This run uses the ASAP7 PDK with modified .lib files. The gates' delay, capacitance and power values were changed, so the results differ from those of the original ASAP7. The other PDK files (.lef, .gds, wire RC) are unchanged.

`src/rtl/adc_fill_pkg.sv`:
```
// adc_fill_pkg: shared state encoding and default widths for the ADC fill sequencer
package adc_fill_pkg;
  localparam int FILL_W_DEF = 24;
  localparam int WIN_W_DEF  = 16;
  localparam int MISS_W_DEF = 16;
  typedef enum logic [1:0] {
    IDLE    = 2'd0,
    ARMED   = 2'd1,
    ACQUIRE = 2'd2,
    READOUT = 2'd3
  } state_t;
endpackage

```
`src/rtl/adc_fill_num_reg.sv`:
```
// adc_fill_num_reg: fill-number counter with load (priority) and wrapping increment
// Ports: clk, rst_n (async active-low), load/load_val load a new value, inc advances by one, cnt is the current value.
module adc_fill_num_reg #(
  parameter int W = 24
) (
  input  logic         clk,
  input  logic         rst_n,
  input  logic         load,
  input  logic [W-1:0] load_val,
  input  logic         inc,
  output logic [W-1:0] cnt
);
  logic [W-1:0] cnt_q, cnt_d;
  always_comb cnt_d = load ? load_val : inc ? cnt_q + W'(1) : cnt_q;
  always_ff @(posedge clk or negedge rst_n)
    if (!rst_n) cnt_q <= '0;
    else cnt_q <= cnt_d;
  assign cnt = cnt_q;
endmodule

```
`src/rtl/adc_fill_sequencer.sv`:
```
// adc_fill_sequencer: run-level controller opening ADC windows on triggers and handing fills to readout
// Ports: clk, rst_n (async active-low); run_start/run_stop run control; initial_fill_num, window_len, trigger stimulus;
// adc_acquire window strobe; fill_valid/fill_num/fill_ready readout handshake; busy, running, missed_triggers status.
module adc_fill_sequencer import adc_fill_pkg::*; #(
  parameter int FILL_W = FILL_W_DEF,
  parameter int WIN_W  = WIN_W_DEF,
  parameter int MISS_W = MISS_W_DEF
) (
  input  logic              clk,
  input  logic              rst_n,
  input  logic              run_start,
  input  logic              run_stop,
  input  logic [FILL_W-1:0] initial_fill_num,
  input  logic [WIN_W-1:0]  window_len,
  input  logic              trigger,
  output logic              adc_acquire,
  output logic              fill_valid,
  output logic [FILL_W-1:0] fill_num,
  input  logic              fill_ready,
  output logic              busy,
  output logic              running,
  output logic [MISS_W-1:0] missed_triggers
);
  state_t             state_q, state_d;
  logic [WIN_W-1:0]   win_q, win_d;
  logic [MISS_W-1:0]  miss_q, miss_d;
  logic [FILL_W-1:0]  num_q, num_d, fill_cnt;
  logic               stop_q, stop_d, load, inc, in_fill;
  logic               adc_acquire_q, adc_acquire_d, fill_valid_q, fill_valid_d;
  logic               busy_q, busy_d, running_q, running_d;

  adc_fill_num_reg #(.W(FILL_W)) u_num (
    .clk      (clk),
    .rst_n    (rst_n),
    .load     (load),
    .load_val (initial_fill_num),
    .inc      (inc),
    .cnt      (fill_cnt)
  );

  assign in_fill = state_q == ACQUIRE || state_q == READOUT;

  always_comb begin
    state_d = state_q;
    win_d   = win_q;
    num_d   = num_q;
    load    = 1'b0;
    inc     = 1'b0;
    miss_d  = (in_fill && trigger && miss_q != '1) ? miss_q + MISS_W'(1) : miss_q;
    stop_d  = stop_q | (in_fill & run_stop);
    unique case (state_q)
      IDLE: if (run_start && !run_stop) begin
        load    = 1'b1;
        miss_d  = '0;
        state_d = ARMED;
      end
      ARMED: if (run_stop) state_d = IDLE;
      else if (trigger) begin
        win_d   = (window_len == '0) ? WIN_W'(1) : window_len;
        num_d   = fill_cnt;
        state_d = ACQUIRE;
      end
      ACQUIRE: begin
        win_d   = win_q - WIN_W'(1);
        state_d = (win_q == WIN_W'(1)) ? READOUT : ACQUIRE;
      end
      READOUT: if (fill_ready) begin
        inc     = 1'b1;
        // a stop arriving in the handshake cycle itself still ends the run
        state_d = (stop_q || run_stop) ? IDLE : ARMED;
      end
    endcase
    if (state_d == IDLE) stop_d = 1'b0;
    adc_acquire_d = state_d == ACQUIRE;
    fill_valid_d  = state_d == READOUT;
    busy_d        = state_d == ACQUIRE || state_d == READOUT;
    running_d     = state_d != IDLE;
  end

  always_ff @(posedge clk or negedge rst_n)
    if (!rst_n) begin
      state_q       <= IDLE;
      win_q         <= '0;
      miss_q        <= '0;
      num_q         <= '0;
      stop_q        <= 1'b0;
      adc_acquire_q <= 1'b0;
      fill_valid_q  <= 1'b0;
      busy_q        <= 1'b0;
      running_q     <= 1'b0;
    end else begin
      state_q       <= state_d;
      win_q         <= win_d;
      miss_q        <= miss_d;
      num_q         <= num_d;
      stop_q        <= stop_d;
      adc_acquire_q <= adc_acquire_d;
      fill_valid_q  <= fill_valid_d;
      busy_q        <= busy_d;
      running_q     <= running_d;
    end

  assign adc_acquire     = adc_acquire_q;
  assign fill_valid      = fill_valid_q;
  assign fill_num        = num_q;
  assign busy            = busy_q;
  assign running         = running_q;
  assign missed_triggers = miss_q;
endmodule

```
`config.mk`:
```
export PLATFORM = asap7
export DESIGN_NAME = adc_fill_sequencer
export DESIGN_NICKNAME = d
export VERILOG_FILES = /design/src/rtl/adc_fill_pkg.sv /design/src/rtl/adc_fill_num_reg.sv /design/src/rtl/adc_fill_sequencer.sv
export SDC_FILE = /design/constraint.sdc
export NUM_CORES = 1
export LEC_CHECK = 0
export BUFFER_PORTS_ARGS = -buffer_cell BUFx2_ASAP7_75t_R
export CAP_MARGIN = 20
export CORE_ASPECT_RATIO = 0.9
export CORE_UTILIZATION = 58
export CORNER = TC
export CTS_CLUSTER_SIZE = 30
export DETAILED_ROUTE_END_ITERATION = 8
export PLACE_DENSITY_LB_ADDON = 0.3
export RECOVER_POWER = 100
export SLEW_MARGIN = 10
export SYNTH_ARGS = -nofsm -noshare
export SYNTH_HDL_FRONTEND = slang
export SYNTH_HIERARCHICAL = 1
export SYNTH_MINIMUM_KEEP_SIZE = 0
export SYNTH_SLANG_ARGS = --single-unit
export TC_NLDM_LIB_FILES = /design/modified/asap7sc7p5t_AO_RVT_TT_nldm_211120.lib /design/modified/asap7sc7p5t_INVBUF_RVT_TT_nldm_220122.lib /design/modified/asap7sc7p5t_OA_RVT_TT_nldm_211120.lib /design/modified/asap7sc7p5t_SIMPLE_RVT_TT_nldm_211120.lib /design/modified/asap7sc7p5t_SEQ_RVT_TT_nldm_220123.lib
```
`constraint.sdc`:
```
# times in ps, capacitances in fF
create_clock -name clk -period 260 [get_ports clk]
set_input_delay 78 -clock clk [delete_from_list [all_inputs] [get_ports clk]]
set_output_delay 78 -clock clk [all_outputs]
set_load 1 [all_outputs]
```
`asap7_excerpts/config.mk`:
```
# From asap7/config.mk (excerpt)
# The design's config.mk overrides what is set with ?=.
export DONT_USE_CELLS          = *x1p*_ASAP7* *xp*_ASAP7*
export DONT_USE_CELLS          += SDF* ICG*
export IO_PLACER_H             ?= M4
export IO_PLACER_V             ?= M5
export MIN_ROUTING_LAYER       ?= M2
export MIN_CLK_ROUTING_LAYER   ?= M4
export MAX_ROUTING_LAYER       ?= M7
```
`asap7_excerpts/tech.lef`:
```
# From asap7/lef/asap7_tech_1x_201209.lef (excerpt)
LAYER M2
  TYPE ROUTING ;
  DIRECTION HORIZONTAL ;
  WIDTH 0.018 ;
  PITCH 0.045 0.036 ;
END M2
LAYER M3
  TYPE ROUTING ;
  DIRECTION VERTICAL ;
  PITCH 0.036 ;
  WIDTH 0.018 ;
END M3
LAYER M4
  TYPE ROUTING ;
  DIRECTION HORIZONTAL ;
  PITCH 0.048 ;
  WIDTH 0.024 ;
END M4
LAYER M5
  TYPE ROUTING ;
  DIRECTION VERTICAL ;
  PITCH 0.048 ;
  WIDTH 0.024 ;
END M5
LAYER M6
  TYPE ROUTING ;
  DIRECTION HORIZONTAL ;
  PITCH 0.064 ;
  WIDTH 0.032 ;
END M6
LAYER M7
  TYPE ROUTING ;
  DIRECTION VERTICAL ;
  PITCH 0.064 ;
  WIDTH 0.032 ;
  TYPE ROUTING ;
  DIRECTION VERTICAL ;
END M7
# From asap7/lef/asap7sc7p5t_28_R_1x_220121a.lef (excerpt)
SITE asap7sc7p5t
  CLASS CORE ;
  SIZE 0.054 BY 0.270 ;
END asap7sc7p5t
```
`asap7_excerpts/setRC.tcl`:
```
# From asap7/setRC.tcl (excerpt)
# Resistance in kohm and capacitance in fF, per um of wire. Final timing uses extracted values instead.
set_layer_rc -layer M2 -resistance 4.62311E-02 -capacitance 1.84542E-01
set_layer_rc -layer M3 -resistance 3.63251E-02 -capacitance 1.53955E-01
set_layer_rc -layer M4 -resistance 2.03083E-02 -capacitance 1.89434E-01
set_layer_rc -layer M5 -resistance 1.93005E-02 -capacitance 1.71593E-01
set_layer_rc -layer M6 -resistance 1.18619E-02 -capacitance 1.76146E-01
set_layer_rc -layer M7 -resistance 1.25311E-02 -capacitance 1.47030E-01
set_wire_rc -signal -resistance 3.23151E-02 -capacitance 1.73323E-01
set_wire_rc -clock -resistance 5.13971E-02 -capacitance 1.44549E-01
```
`asap7_excerpts/modified/cells.lib`:
```
/* modified .lib: these are not the original PDK's values */
/* An excerpt, not the whole library; the values are the modified ones that the flow read. It holds,
   for a selection of cell families, the type with the most instances after synthesis. Some cells of
   the worst setup path after synthesis are included. Delay tables are given for some arcs of that
   path, cut to the rows and columns near its slews and loads. Where several tables fit an arc's
   edges, the slowest sets its delay; tables that set no delay on this path are left out. The other
   tables are samples, cut to their first index points. Units and nominal conditions, the same in
   each file, are given once. Other cells, attributes and tables are omitted. */
/* /design/modified/asap7sc7p5t_AO_RVT_TT_nldm_211120.lib (modified) */
library (asap7sc7p5t_AO_RVT_TT_nldm_211120) {
  delay_model : table_lookup;
  capacitive_load_unit (1,ff);
  leakage_power_unit : "1pW";
  time_unit : "1ps";
  voltage_unit : "1V";
  input_threshold_pct_fall : 50;
  input_threshold_pct_rise : 50;
  nom_voltage : 0.7;
  output_threshold_pct_fall : 50;
  output_threshold_pct_rise : 50;
  slew_lower_threshold_pct_fall : 10;
  slew_lower_threshold_pct_rise : 10;
  slew_upper_threshold_pct_fall : 90;
  slew_upper_threshold_pct_rise : 90;
  lu_table_template (delay_template_7x7_x1) {
    variable_1 : input_net_transition;
    variable_2 : total_output_net_capacitance;
  }
  power_lut_template (power_template_7x7_x1) {
    variable_1 : input_transition_time;
    variable_2 : total_output_net_capacitance;
  }
  cell (AO21x1_ASAP7_75t_R) {
    area : 0.08748;
    leakage_power () {
      value : 54.5999;
    }
    pin (Y) {
      direction : output;
      function : "(A1 * A2) + (B)";
      timing () {
        related_pin : "A1";
        timing_sense : positive_unate;
        timing_type : combinational;
        cell_rise (delay_template_7x7_x1) {
          index_1 ("5, 10, 20");
          index_2 ("0.72, 1.44, 2.88");
          values ( \
            "14.8091, 17.7157, 22.9974", \
            "15.7931, 18.6983, 23.9752", \
            "17.6006, 20.5089, 25.7965" \
          );
        }
      }
      internal_power () {
        related_pin : "B";
        when : "(!A1 * !A2)";
        rise_power (power_template_7x7_x1) {
          index_1 ("5, 10");
          index_2 ("0.72, 1.44");
          values ( \
            "0.127351, 0.132459", \
            "0.122109, 0.126929" \
          );
        }
      }
    }
    pin (A1) {
      direction : input;
      capacitance : 0.505983;
    }
    pin (A2) {
      direction : input;
      capacitance : 0.518718;
    }
    pin (B) {
      direction : input;
      capacitance : 0.519371;
    }
  }
}
/* /design/modified/asap7sc7p5t_INVBUF_RVT_TT_nldm_220122.lib (modified) */
library (asap7sc7p5t_INVBUF_RVT_TT_nldm_211120) {
  lu_table_template (delay_template_7x7_x1) {
    variable_1 : input_net_transition;
    variable_2 : total_output_net_capacitance;
  }
  cell (BUFx2_ASAP7_75t_R) {
    area : 0.0729;
    leakage_power () {
      value : 77.7628;
    }
    pin (Y) {
      direction : output;
      function : "A";
      timing () {
        related_pin : "A";
        timing_sense : positive_unate;
        timing_type : combinational;
        cell_fall (delay_template_7x7_x1) {
          index_1 ("20, 40, 80");
          index_2 ("5.76, 11.52");
          values ( \
            "17.2884, 22.5699", \
            "20.9011, 26.1486", \
            "25.9744, 31.2786" \
          );
        }
      }
    }
    pin (A) {
      direction : input;
      capacitance : 0.45948;
    }
  }
  cell (INVx1_ASAP7_75t_R) {
    area : 0.04374;
    leakage_power () {
      value : 28.6489;
    }
    pin (Y) {
      direction : output;
      function : "!A";
      timing () {
        related_pin : "A";
        timing_sense : negative_unate;
        timing_type : combinational;
        cell_fall (delay_template_7x7_x1) {
          index_1 ("20, 40");
          index_2 ("1.44, 2.88, 5.76");
          values ( \
            "9.49575, 13.0652, 19.6649", \
            "12.654, 17.4541, 24.8848" \
          );
        }
      }
    }
    pin (A) {
      direction : input;
      capacitance : 0.588932;
    }
  }
}
/* /design/modified/asap7sc7p5t_OA_RVT_TT_nldm_211120.lib (modified) */
library (asap7sc7p5t_OA_RVT_TT_nldm_211120) {
  lu_table_template (delay_template_7x7_x1) {
    variable_1 : input_net_transition;
    variable_2 : total_output_net_capacitance;
  }
  cell (OA211x2_ASAP7_75t_R) {
    area : 0.11664;
    pin (Y) {
      direction : output;
      function : "(A1 * B * C) + (A2 * B * C)";
      timing () {
        related_pin : "C";
        timing_sense : positive_unate;
        timing_type : combinational;
        when : "(A1 * A2 * B)";
        cell_fall (delay_template_7x7_x1) {
          index_1 ("5, 10");
          index_2 ("1.44, 2.88");
          values ( \
            "27.3843, 30.3849", \
            "28.5994, 31.6175" \
          );
        }
      }
    }
    pin (A1) {
      direction : input;
      capacitance : 0.541782;
    }
    pin (A2) {
      direction : input;
      capacitance : 0.573768;
    }
    pin (B) {
      direction : input;
      capacitance : 0.437131;
    }
    pin (C) {
      direction : input;
      capacitance : 0.448944;
    }
  }
  cell (OAI21x1_ASAP7_75t_R) {
    area : 0.11664;
    leakage_power () {
      value : 61.6374;
    }
    pin (Y) {
      direction : output;
      function : "(!A1 * !A2) + (!B)";
    }
    pin (A1) {
      direction : input;
      capacitance : 1.23476;
    }
    pin (A2) {
      direction : input;
      capacitance : 1.05727;
    }
    pin (B) {
      direction : input;
      capacitance : 1.38827;
    }
  }
}
/* /design/modified/asap7sc7p5t_SIMPLE_RVT_TT_nldm_211120.lib (modified) */
library (asap7sc7p5t_SIMPLE_RVT_TT_nldm_211120) {
  lu_table_template (delay_template_7x7_x1) {
    variable_1 : input_net_transition;
    variable_2 : total_output_net_capacitance;
  }
  power_lut_template (power_template_7x7_x1) {
    variable_1 : input_transition_time;
    variable_2 : total_output_net_capacitance;
  }
  cell (AND2x2_ASAP7_75t_R) {
    area : 0.08748;
    leakage_power () {
      value : 97.3609;
    }
    pin (Y) {
      direction : output;
      function : "(A * B)";
      internal_power () {
        related_pin : "B";
        rise_power (power_template_7x7_x1) {
          index_1 ("5, 10");
          index_2 ("1.44, 2.88, 5.76");
          values ( \
            "0.196109, 0.204987, 0.214078", \
            "0.192321, 0.201102, 0.210401" \
          );
        }
      }
    }
    pin (A) {
      direction : input;
      capacitance : 0.555825;
    }
    pin (B) {
      direction : input;
      capacitance : 0.60527;
    }
  }
  cell (AND3x1_ASAP7_75t_R) {
    area : 0.08748;
    pin (Y) {
      direction : output;
      function : "(A * B * C)";
      timing () {
        related_pin : "A";
        timing_sense : positive_unate;
        timing_type : combinational;
        cell_rise (delay_template_7x7_x1) {
          index_1 ("5, 10");
          index_2 ("1.44, 2.88, 5.76");
          values ( \
            "20.0348, 25.0803, 34.2571", \
            "21.0824, 26.0699, 35.3059" \
          );
        }
      }
    }
    pin (A) {
      direction : input;
      capacitance : 0.678218;
    }
    pin (B) {
      direction : input;
      capacitance : 0.635967;
    }
    pin (C) {
      direction : input;
      capacitance : 0.635133;
    }
  }
  cell (NAND2x1_ASAP7_75t_R) {
    area : 0.08748;
    leakage_power () {
      value : 39.2313;
    }
    pin (Y) {
      direction : output;
      function : "(!A) + (!B)";
      timing () {
        related_pin : "A";
        timing_sense : negative_unate;
        timing_type : combinational;
        cell_rise (delay_template_7x7_x1) {
          index_1 ("5, 10, 20");
          index_2 ("0.72, 1.44, 2.88");
          values ( \
            "6.01872, 7.73795, 11.0912", \
            "7.01365, 8.78932, 12.1314", \
            "9.13541, 10.8776, 14.2611" \
          );
        }
      }
    }
    pin (A) {
      direction : input;
      capacitance : 0.910968;
    }
    pin (B) {
      direction : input;
      capacitance : 0.911105;
    }
  }
  cell (NOR2x1_ASAP7_75t_R) {
    area : 0.08748;
    leakage_power () {
      value : 58.2646;
    }
    pin (Y) {
      direction : output;
      function : "(!A * !B)";
      timing () {
        related_pin : "A";
        timing_sense : negative_unate;
        timing_type : combinational;
        cell_rise (delay_template_7x7_x1) {
          index_1 ("5, 10");
          index_2 ("0.72, 1.44");
          values ( \
            "8.73638, 11.3774", \
            "10.1517, 12.8136" \
          );
        }
      }
    }
    pin (A) {
      direction : input;
      capacitance : 1.23167;
    }
    pin (B) {
      direction : input;
      capacitance : 1.25113;
    }
  }
  cell (OR3x1_ASAP7_75t_R) {
    area : 0.08748;
    leakage_power () {
      value : 62.2355;
    }
    pin (Y) {
      direction : output;
      function : "(A) + (B) + (C)";
    }
    pin (A) {
      direction : input;
      capacitance : 0.680235;
    }
    pin (B) {
      direction : input;
      capacitance : 0.636021;
    }
    pin (C) {
      direction : input;
      capacitance : 0.63635;
    }
  }
  cell (OR4x1_ASAP7_75t_R) {
    area : 0.10206;
    pin (Y) {
      direction : output;
      function : "(A) + (B) + (C) + (D)";
      timing () {
        related_pin : "D";
        timing_sense : positive_unate;
        timing_type : combinational;
        cell_fall (delay_template_7x7_x1) {
          index_1 ("10, 20");
          index_2 ("0.72, 1.44, 2.88");
          values ( \
            "19.2191, 21.2888, 24.6538", \
            "20.17, 22.2503, 25.6149" \
          );
        }
      }
    }
    pin (A) {
      direction : input;
      capacitance : 0.685601;
    }
    pin (B) {
      direction : input;
      capacitance : 0.634633;
    }
    pin (C) {
      direction : input;
      capacitance : 0.629944;
    }
    pin (D) {
      direction : input;
      capacitance : 0.652317;
    }
  }
  cell (OR5x1_ASAP7_75t_R) {
    area : 0.11664;
    pin (Y) {
      direction : output;
      function : "(A) + (B) + (C) + (D) + (E)";
      timing () {
        related_pin : "C";
        timing_sense : positive_unate;
        timing_type : combinational;
        cell_fall (delay_template_7x7_x1) {
          index_1 ("10, 20");
          index_2 ("1.44, 2.88, 5.76");
          values ( \
            "24.8137, 28.5215, 34.576", \
            "25.8564, 29.5681, 35.6157" \
          );
        }
      }
    }
    pin (A) {
      direction : input;
      capacitance : 0.59416;
    }
    pin (B) {
      direction : input;
      capacitance : 0.540117;
    }
    pin (C) {
      direction : input;
      capacitance : 0.538207;
    }
    pin (D) {
      direction : input;
      capacitance : 0.538931;
    }
    pin (E) {
      direction : input;
      capacitance : 0.581836;
    }
  }
  cell (TIEHIx1_ASAP7_75t_R) {
    area : 0.04374;
    leakage_power () {
      value : 0.42088;
    }
    pin (H) {
      direction : output;
      function : "1";
    }
  }
  cell (XNOR2x2_ASAP7_75t_R) {
    area : 0.16038;
    leakage_power () {
      value : 151.384;
    }
    pin (Y) {
      direction : output;
      function : "(A * B) + (!A * !B)";
      timing () {
        related_pin : "A";
        timing_sense : positive_unate;
        timing_type : combinational;
        when : "B";
        cell_rise (delay_template_7x7_x1) {
          index_1 ("5, 10, 20");
          index_2 ("1.44, 2.88");
          values ( \
            "17.205, 20.1086", \
            "18.1121, 21.0153", \
            "19.8784, 22.772" \
          );
        }
      }
    }
    pin (A) {
      direction : input;
      capacitance : 1.00183;
    }
    pin (B) {
      direction : input;
      capacitance : 0.968558;
    }
  }
}
/* /design/modified/asap7sc7p5t_SEQ_RVT_TT_nldm_220123.lib (modified) */
library (asap7sc7p5t_SEQ_RVT_TT_nldm_220123) {
  lu_table_template (delay_template_7x7) {
    variable_1 : input_net_transition;
    variable_2 : total_output_net_capacitance;
  }
  power_lut_template (passive_power_template_7x1) {
    variable_1 : input_transition_time;
  }
  cell (DFFASRHQNx1_ASAP7_75t_R) {
    area : 0.37908;
    leakage_power () {
      value : 103.88;
    }
    pin (QN) {
      direction : output;
      function : "IQN";
      timing () {
        related_pin : "CLK";
        timing_sense : non_unate;
        timing_type : rising_edge;
        cell_rise (delay_template_7x7) {
          index_1 ("5, 10, 20");
          index_2 ("0.72, 1.44");
          values ( \
            "25.643, 28.2363", \
            "26.5053, 29.0978", \
            "28.1831, 30.7842" \
          );
        }
      }
    }
    pin (CLK) {
      direction : input;
      capacitance : 0.573995;
      internal_power () {
        when : "(!D * !RESETN * !SETN * !QN)";
        rise_power (passive_power_template_7x1) {
          index_1 ("5, 10, 20");
          values ( \
            "0.272354, 0.26939, 0.264413" \
          );
        }
      }
    }
    pin (D) {
      direction : input;
      capacitance : 0.696482;
    }
    pin (RESETN) {
      direction : input;
      capacitance : 0.91734;
    }
    pin (SETN) {
      direction : input;
      capacitance : 1.33852;
    }
    ff (IQN,IQNN) {
      clear : "!SETN";
      clocked_on : "CLK";
      next_state : "!D";
      preset : "!RESETN";
    }
  }
}
```
(results with the modified .lib)
# ---- The excerpt's cells in the synthesized netlist
# cell_type count area_um2
set synth_cells_by_type {}
lappend synth_cells_by_type {DFFASRHQNx1 86 32.601}
lappend synth_cells_by_type {INVx1 83 3.630}
lappend synth_cells_by_type {AND2x2 48 4.199}
lappend synth_cells_by_type {AO21x1 46 4.024}
lappend synth_cells_by_type {OAI21x1 24 2.799}
lappend synth_cells_by_type {OR3x1 24 2.100}
lappend synth_cells_by_type {OR4x1 23 2.347}
lappend synth_cells_by_type {BUFx2 21 1.531}
lappend synth_cells_by_type {AND3x1 18 1.575}
lappend synth_cells_by_type {NAND2x1 16 1.400}
lappend synth_cells_by_type {XNOR2x2 11 1.764}
lappend synth_cells_by_type {OR5x1 8 0.933}
lappend synth_cells_by_type {NOR2x1 7 0.612}
lappend synth_cells_by_type {OA211x2 6 0.700}
lappend synth_cells_by_type {TIEHIx1 2 0.087}
lappend synth_cells_by_type {{types not in the excerpt (23)} 91 11.402}
lappend synth_cells_by_type {total 514 71.704}

# ---- Slew, load and delay along the worst setup path after synthesis
# No wires, ideal clock.
dict set report synth_launch {
  path_kind {input to register}
  input_arrival_ps 78.0
}
# cell_type pins edges input_transition_ps output_load_fF cell_delay_ps
set synth_arcs {}
lappend synth_arcs {AND3x1 {A to Y} {rise to rise} 0.0 2.99 24.4}
lappend synth_arcs {INVx1 {A to Y} {rise to fall} 24.8 4.28 17.4}
lappend synth_arcs {BUFx2 {A to Y} {fall to fall} 23.3 7.80 19.7}
lappend synth_arcs {OR5x1 {C to Y} {fall to fall} 16.4 2.36 27.9}
lappend synth_arcs {OR4x1 {D to Y} {fall to fall} 14.3 0.44 18.8}
lappend synth_arcs {OA211x2 {C to Y} {fall to fall} 6.1 0.69 26.1}
dict set report synth_capture {
  arrival_ps 212.4
  required_time_ps 255.6
  path_slack_ps 43.3
}

(results with the modified .lib)
==> summary.json <==
{
  "worst_setup_path": {
    "critical-path-slowest-cell": "OR3x1_ASAP7_75t_R",
    "timing.critical_path.from": "busy",
    "critPathCapture": "u_num/cnt[7]",
    "crit_path_max_incr_delay_ps": 37,
    "reg2reg_to": "u_num/cnt[7]",
    "critical_path.n_buffers_inverters": 3,
    "critPathTopFamily": "simple AND/OR/NAND/NOR gates",
    "critical_path_required_ps": 285,
    "crit_chain": "BUFx3 -> INVx1 -> AND3x1 -> INVx1 -> OR3x1 -> XNOR2x2 -> AO21x1",
    "critical_path_depth": 7,
    "crit_fanout": 11,
    "path_class": "flop to flop",
    "reg2regPathDepth": 7,
    "startpoint_of_the_lowest_slack_register_to_register_path": "busy",
    "r2r_setup_slack_ps": 31,
    "startpoint_type": "flop",
    "endpoint_kind": "flop",
    "worstPathArrival_ps": 253,
    "critical_path.most_common_cell": "INVx1_ASAP7_75t_R"
  },
  "finish": {
    "fillerInstances": 650,
    "antennaDiodeCount": 0,
    "area_growth_syn_to_layout_pct": 16.35,
    "layout.cells.non_filler": 760,
    "finalNetCount": 725,
    "share_of_cells_above_drive_strength_1": 0.3260,
    "fin_util": 0.6971
  },
  "cts": {
    "cts-root-to-sink-buffers": 2,
    "cts_root_buf": "BUFx4_ASAP7_75t_R",
    "tritoncts": "done",
    "cts.htree.levels": 3,
    "cts-buffers-inserted": 9,
    "clkTransAtPathRegs_ps": 16,
    "cts_resized": 0,
    "cts_setup_buffers": 0,
    "clk_latency_ps": 35,
    "cts_sinks": 86,
    "hold_buffers": 0
  },
  "sta": {
    "worstMarginPinSlew_ps": 93.94,
    "timing.fmax_mhz": 4367,
    "worst_clock_skew_ps": 2.933,
    "slew_viol_final": 0,
    "period_needed_ps": 229.0,
    "grt_setup_unrepaired": "false",
    "timing.max_slew.rel_slack": 0.7064,
    "finalHoldViolations": 0,
    "setup-tns-final_ps": 0,
    "finalSetupViolations": 0,
    "min_period_over_period": 0.8807
  },
  "placed_design": {
    "gpl.final_weighted_congestion": 0.5605,
    "placement.io_buffers": 89,
    "dp.final_hpwl_um": 1024,
    "dp_cells": 744
  },
  "floorplan": {
    "fp.dieArea_um2": 172.2,
    "total_i_o_pin_count": 90,
    "start_util": 0.5992,
    "placement_rows": 38,
    "floorplan.die.height_um": 12.55,
    "die_width_um": 13.72,
    "core_area_um2": 119.7
  },
  "detailed_routing": {
    "detail_route.drc_violations": 0,
    "wl_m4_um": 143,
    "wl_per_cell_um": 1.800,
    "m2_wirelength_um": 505,
    "wl_um": 1368,
    "routed-wl-m3_um": 664,
    "detail_route.vias_per_cell": 6.905,
    "drt_iter0_drc": 125,
    "antenna_violating_nets_post_route": 0,
    "route.vias.total": 5248,
    "detailedRoute.firstPassIterationCount": 4
  },
  "power": {
    "vdd_ir_drop_max_v": 0.005520,
    "power.density_cell_area_nw_per_um2": 20470,
    "total_leakage_power_nw": 30.56
  },
  "yosys": {
    "synthesized_cell_area_um2": 71.70,
    "synthDominantCellAreaShare": 0.4547,
    "yosys_warnings": 33,
    "synthTopCellsByArea": "DFFASRHQNx1_ASAP7_75t_R, AND2x2_ASAP7_75t_R, AO21x1_ASAP7_75t_R, INVx1_ASAP7_75t_R, OAI21x1_ASAP7_75t_R",
    "cells_after_synthesis": 514,
    "synthesized_flop_and_latch_total": 86,
    "synth_cell_type_count": 38,
    "synthDominantAreaCellType": "DFFASRHQNx1_ASAP7_75t_R",
    "synthMostInstantiatedCell": "DFFASRHQNx1_ASAP7_75t_R",
    "syn_avg_cell_area_um2": 0.1395,
    "synth_async_sr_flop_share": 1.000,
    "synth_seq_area_share": 0.4547,
    "synth_flop_cell": "DFFASRHQNx1_ASAP7_75t_R",
    "ys_top_cells_by_count": "DFFASRHQNx1_ASAP7_75t_R, INVx1_ASAP7_75t_R, AND2x2_ASAP7_75t_R"
  },
  "grt": {
    "grt_pass1_wl_um": 2258,
    "grt_start_max_net_pins": 33,
    "grt-ovfl-total": 0,
    "grt_util_all_layers": 0.09898,
    "first_global_vias": 4892
  },
  "run_status": {
    "outcome": "finished, final reports clean"
  },
  "run": {
    "maxCapViolCount": 0
  },
  "hold_path": {
    "worst_hold_path_type": "flop to flop"
  }
}
==> power by group <==
part	internal, mW	switching, mW	total, mW
Clock	0.0764	0.150	0.226
Combinational	0.410	0.303	0.713
Sequential	0.589	0.180	0.768
Total	1.08	0.632	1.71
==> state kept, by name (all words and copies together), names as in the netlist <==
name	flops
stop_q	1
u_num/cnt	24
fill_num	24
adc_acquire	1
state_q	1
running	1
missed_triggers	16
win_q	16
busy	1
fill_valid	1
==> cells in the final DEF, fill, tap and decap left out, types with 4 or more instances in the layout <==
cell / instances
OA21x2_ASAP7_75t_R: 13
AND5x1_ASAP7_75t_R: 4
BUFx4_ASAP7_75t_R: 9
OR5x1_ASAP7_75t_R: 8
OR3x1_ASAP7_75t_R: 24
OAI21x1_ASAP7_75t_R: 24
DFFASRHQNx1_ASAP7_75t_R: 86
AO21x1_ASAP7_75t_R: 46
OR4x1_ASAP7_75t_R: 23
XNOR2x2_ASAP7_75t_R: 11
OR2x2_ASAP7_75t_R: 17
AO22x1_ASAP7_75t_R: 4
TIEHIx1_ASAP7_75t_R: 86
NOR3x1_ASAP7_75t_R: 4
INVx1_ASAP7_75t_R: 86
AND3x1_ASAP7_75t_R: 19
AO32x1_ASAP7_75t_R: 6
BUFx2_ASAP7_75t_R: 98
AND2x2_ASAP7_75t_R: 48
NOR2x1_ASAP7_75t_R: 7
NAND2x1_ASAP7_75t_R: 16
OA211x2_ASAP7_75t_R: 6
AND4x1_ASAP7_75t_R: 4
AOI21x1_ASAP7_75t_R: 6
AO31x2_ASAP7_75t_R: 4
==> stage by stage <==
| stage | cell area (um^2) | hold slack, ps | setup slack (ps) | total power, mW |
|---|---|---|---|---|
| floorplan | 75.38 | 31.95 | 43.27 | 1.522 |
| global placement | 82.55 | 33.59 | 27.04 | 1.479 |
| detailed placement | 82.55 | 34.37 | 24.57 | 1.493 |
| CTS | 83.94 | 34.52 | 48.07 | 1.717 |
| global route | 83.43 | 36.30 | 22.14 | 1.770 |
| finish | 83.43 | 34.73 | 31.02 | 1.708 |
==> per-layer routing <==
layer / share of wire / track usage
M3: 0.49 / 0.1936
M4: 0.10 / 0.03567
M6: 0 / 0
M5: 0.040 / 0.03204
M7: 0 / 0
M2: 0.37 / 0.2267
==> worst register-to-register path, stage by stage (launching register included) <==
cell,delay [ps]
DFFASRHQNx1_ASAP7_75t_R,28
BUFx3_ASAP7_75t_R,14
INVx1_ASAP7_75t_R,29
AND3x1_ASAP7_75t_R,36
INVx1_ASAP7_75t_R,27
OR3x1_ASAP7_75t_R,39
XNOR2x2_ASAP7_75t_R,30
AO21x1_ASAP7_75t_R,16
==> cell type report <==
type,instances,area (um^2),share of cell area
multi-input combinational,311,32.38,0.3882
clock buffer,9,0.9185,0.01101
inverter,84,3.674,0.04404
tap,76,2.216,0.02656
tie,86,3.762,0.04509
sequential,86,32.60,0.3908
timing repair buffer,101,7.407,0.08878
clock inverter,7,0.4666,0.005592
==> cell families after synthesis <==
kind of cell | share of synthesized area
AND/OR/NAND/NOR | 0.2359
AO/OA/AOI/OAI | 0.1954
buffers and inverters | 0.08825
flip-flops | 0.4547
XOR/XNOR | 0.02460
other | 0.001220
==> worst min-delay path by stage <==
stage                             startpoint                  to  slack (ps)  cells after the start
after floorplan           missed_triggers[6]  missed_triggers[6]          32                      1
after global placement    missed_triggers[6]  missed_triggers[6]          34                      1
after detailed placement  missed_triggers[6]  missed_triggers[6]          34                      1
after CTS                 missed_triggers[6]  missed_triggers[6]          35                      1
after global routing      missed_triggers[6]  missed_triggers[6]          36                      1
final                     missed_triggers[6]  missed_triggers[6]          35                      1
Note: power is estimated with default switching activity, not from simulation.
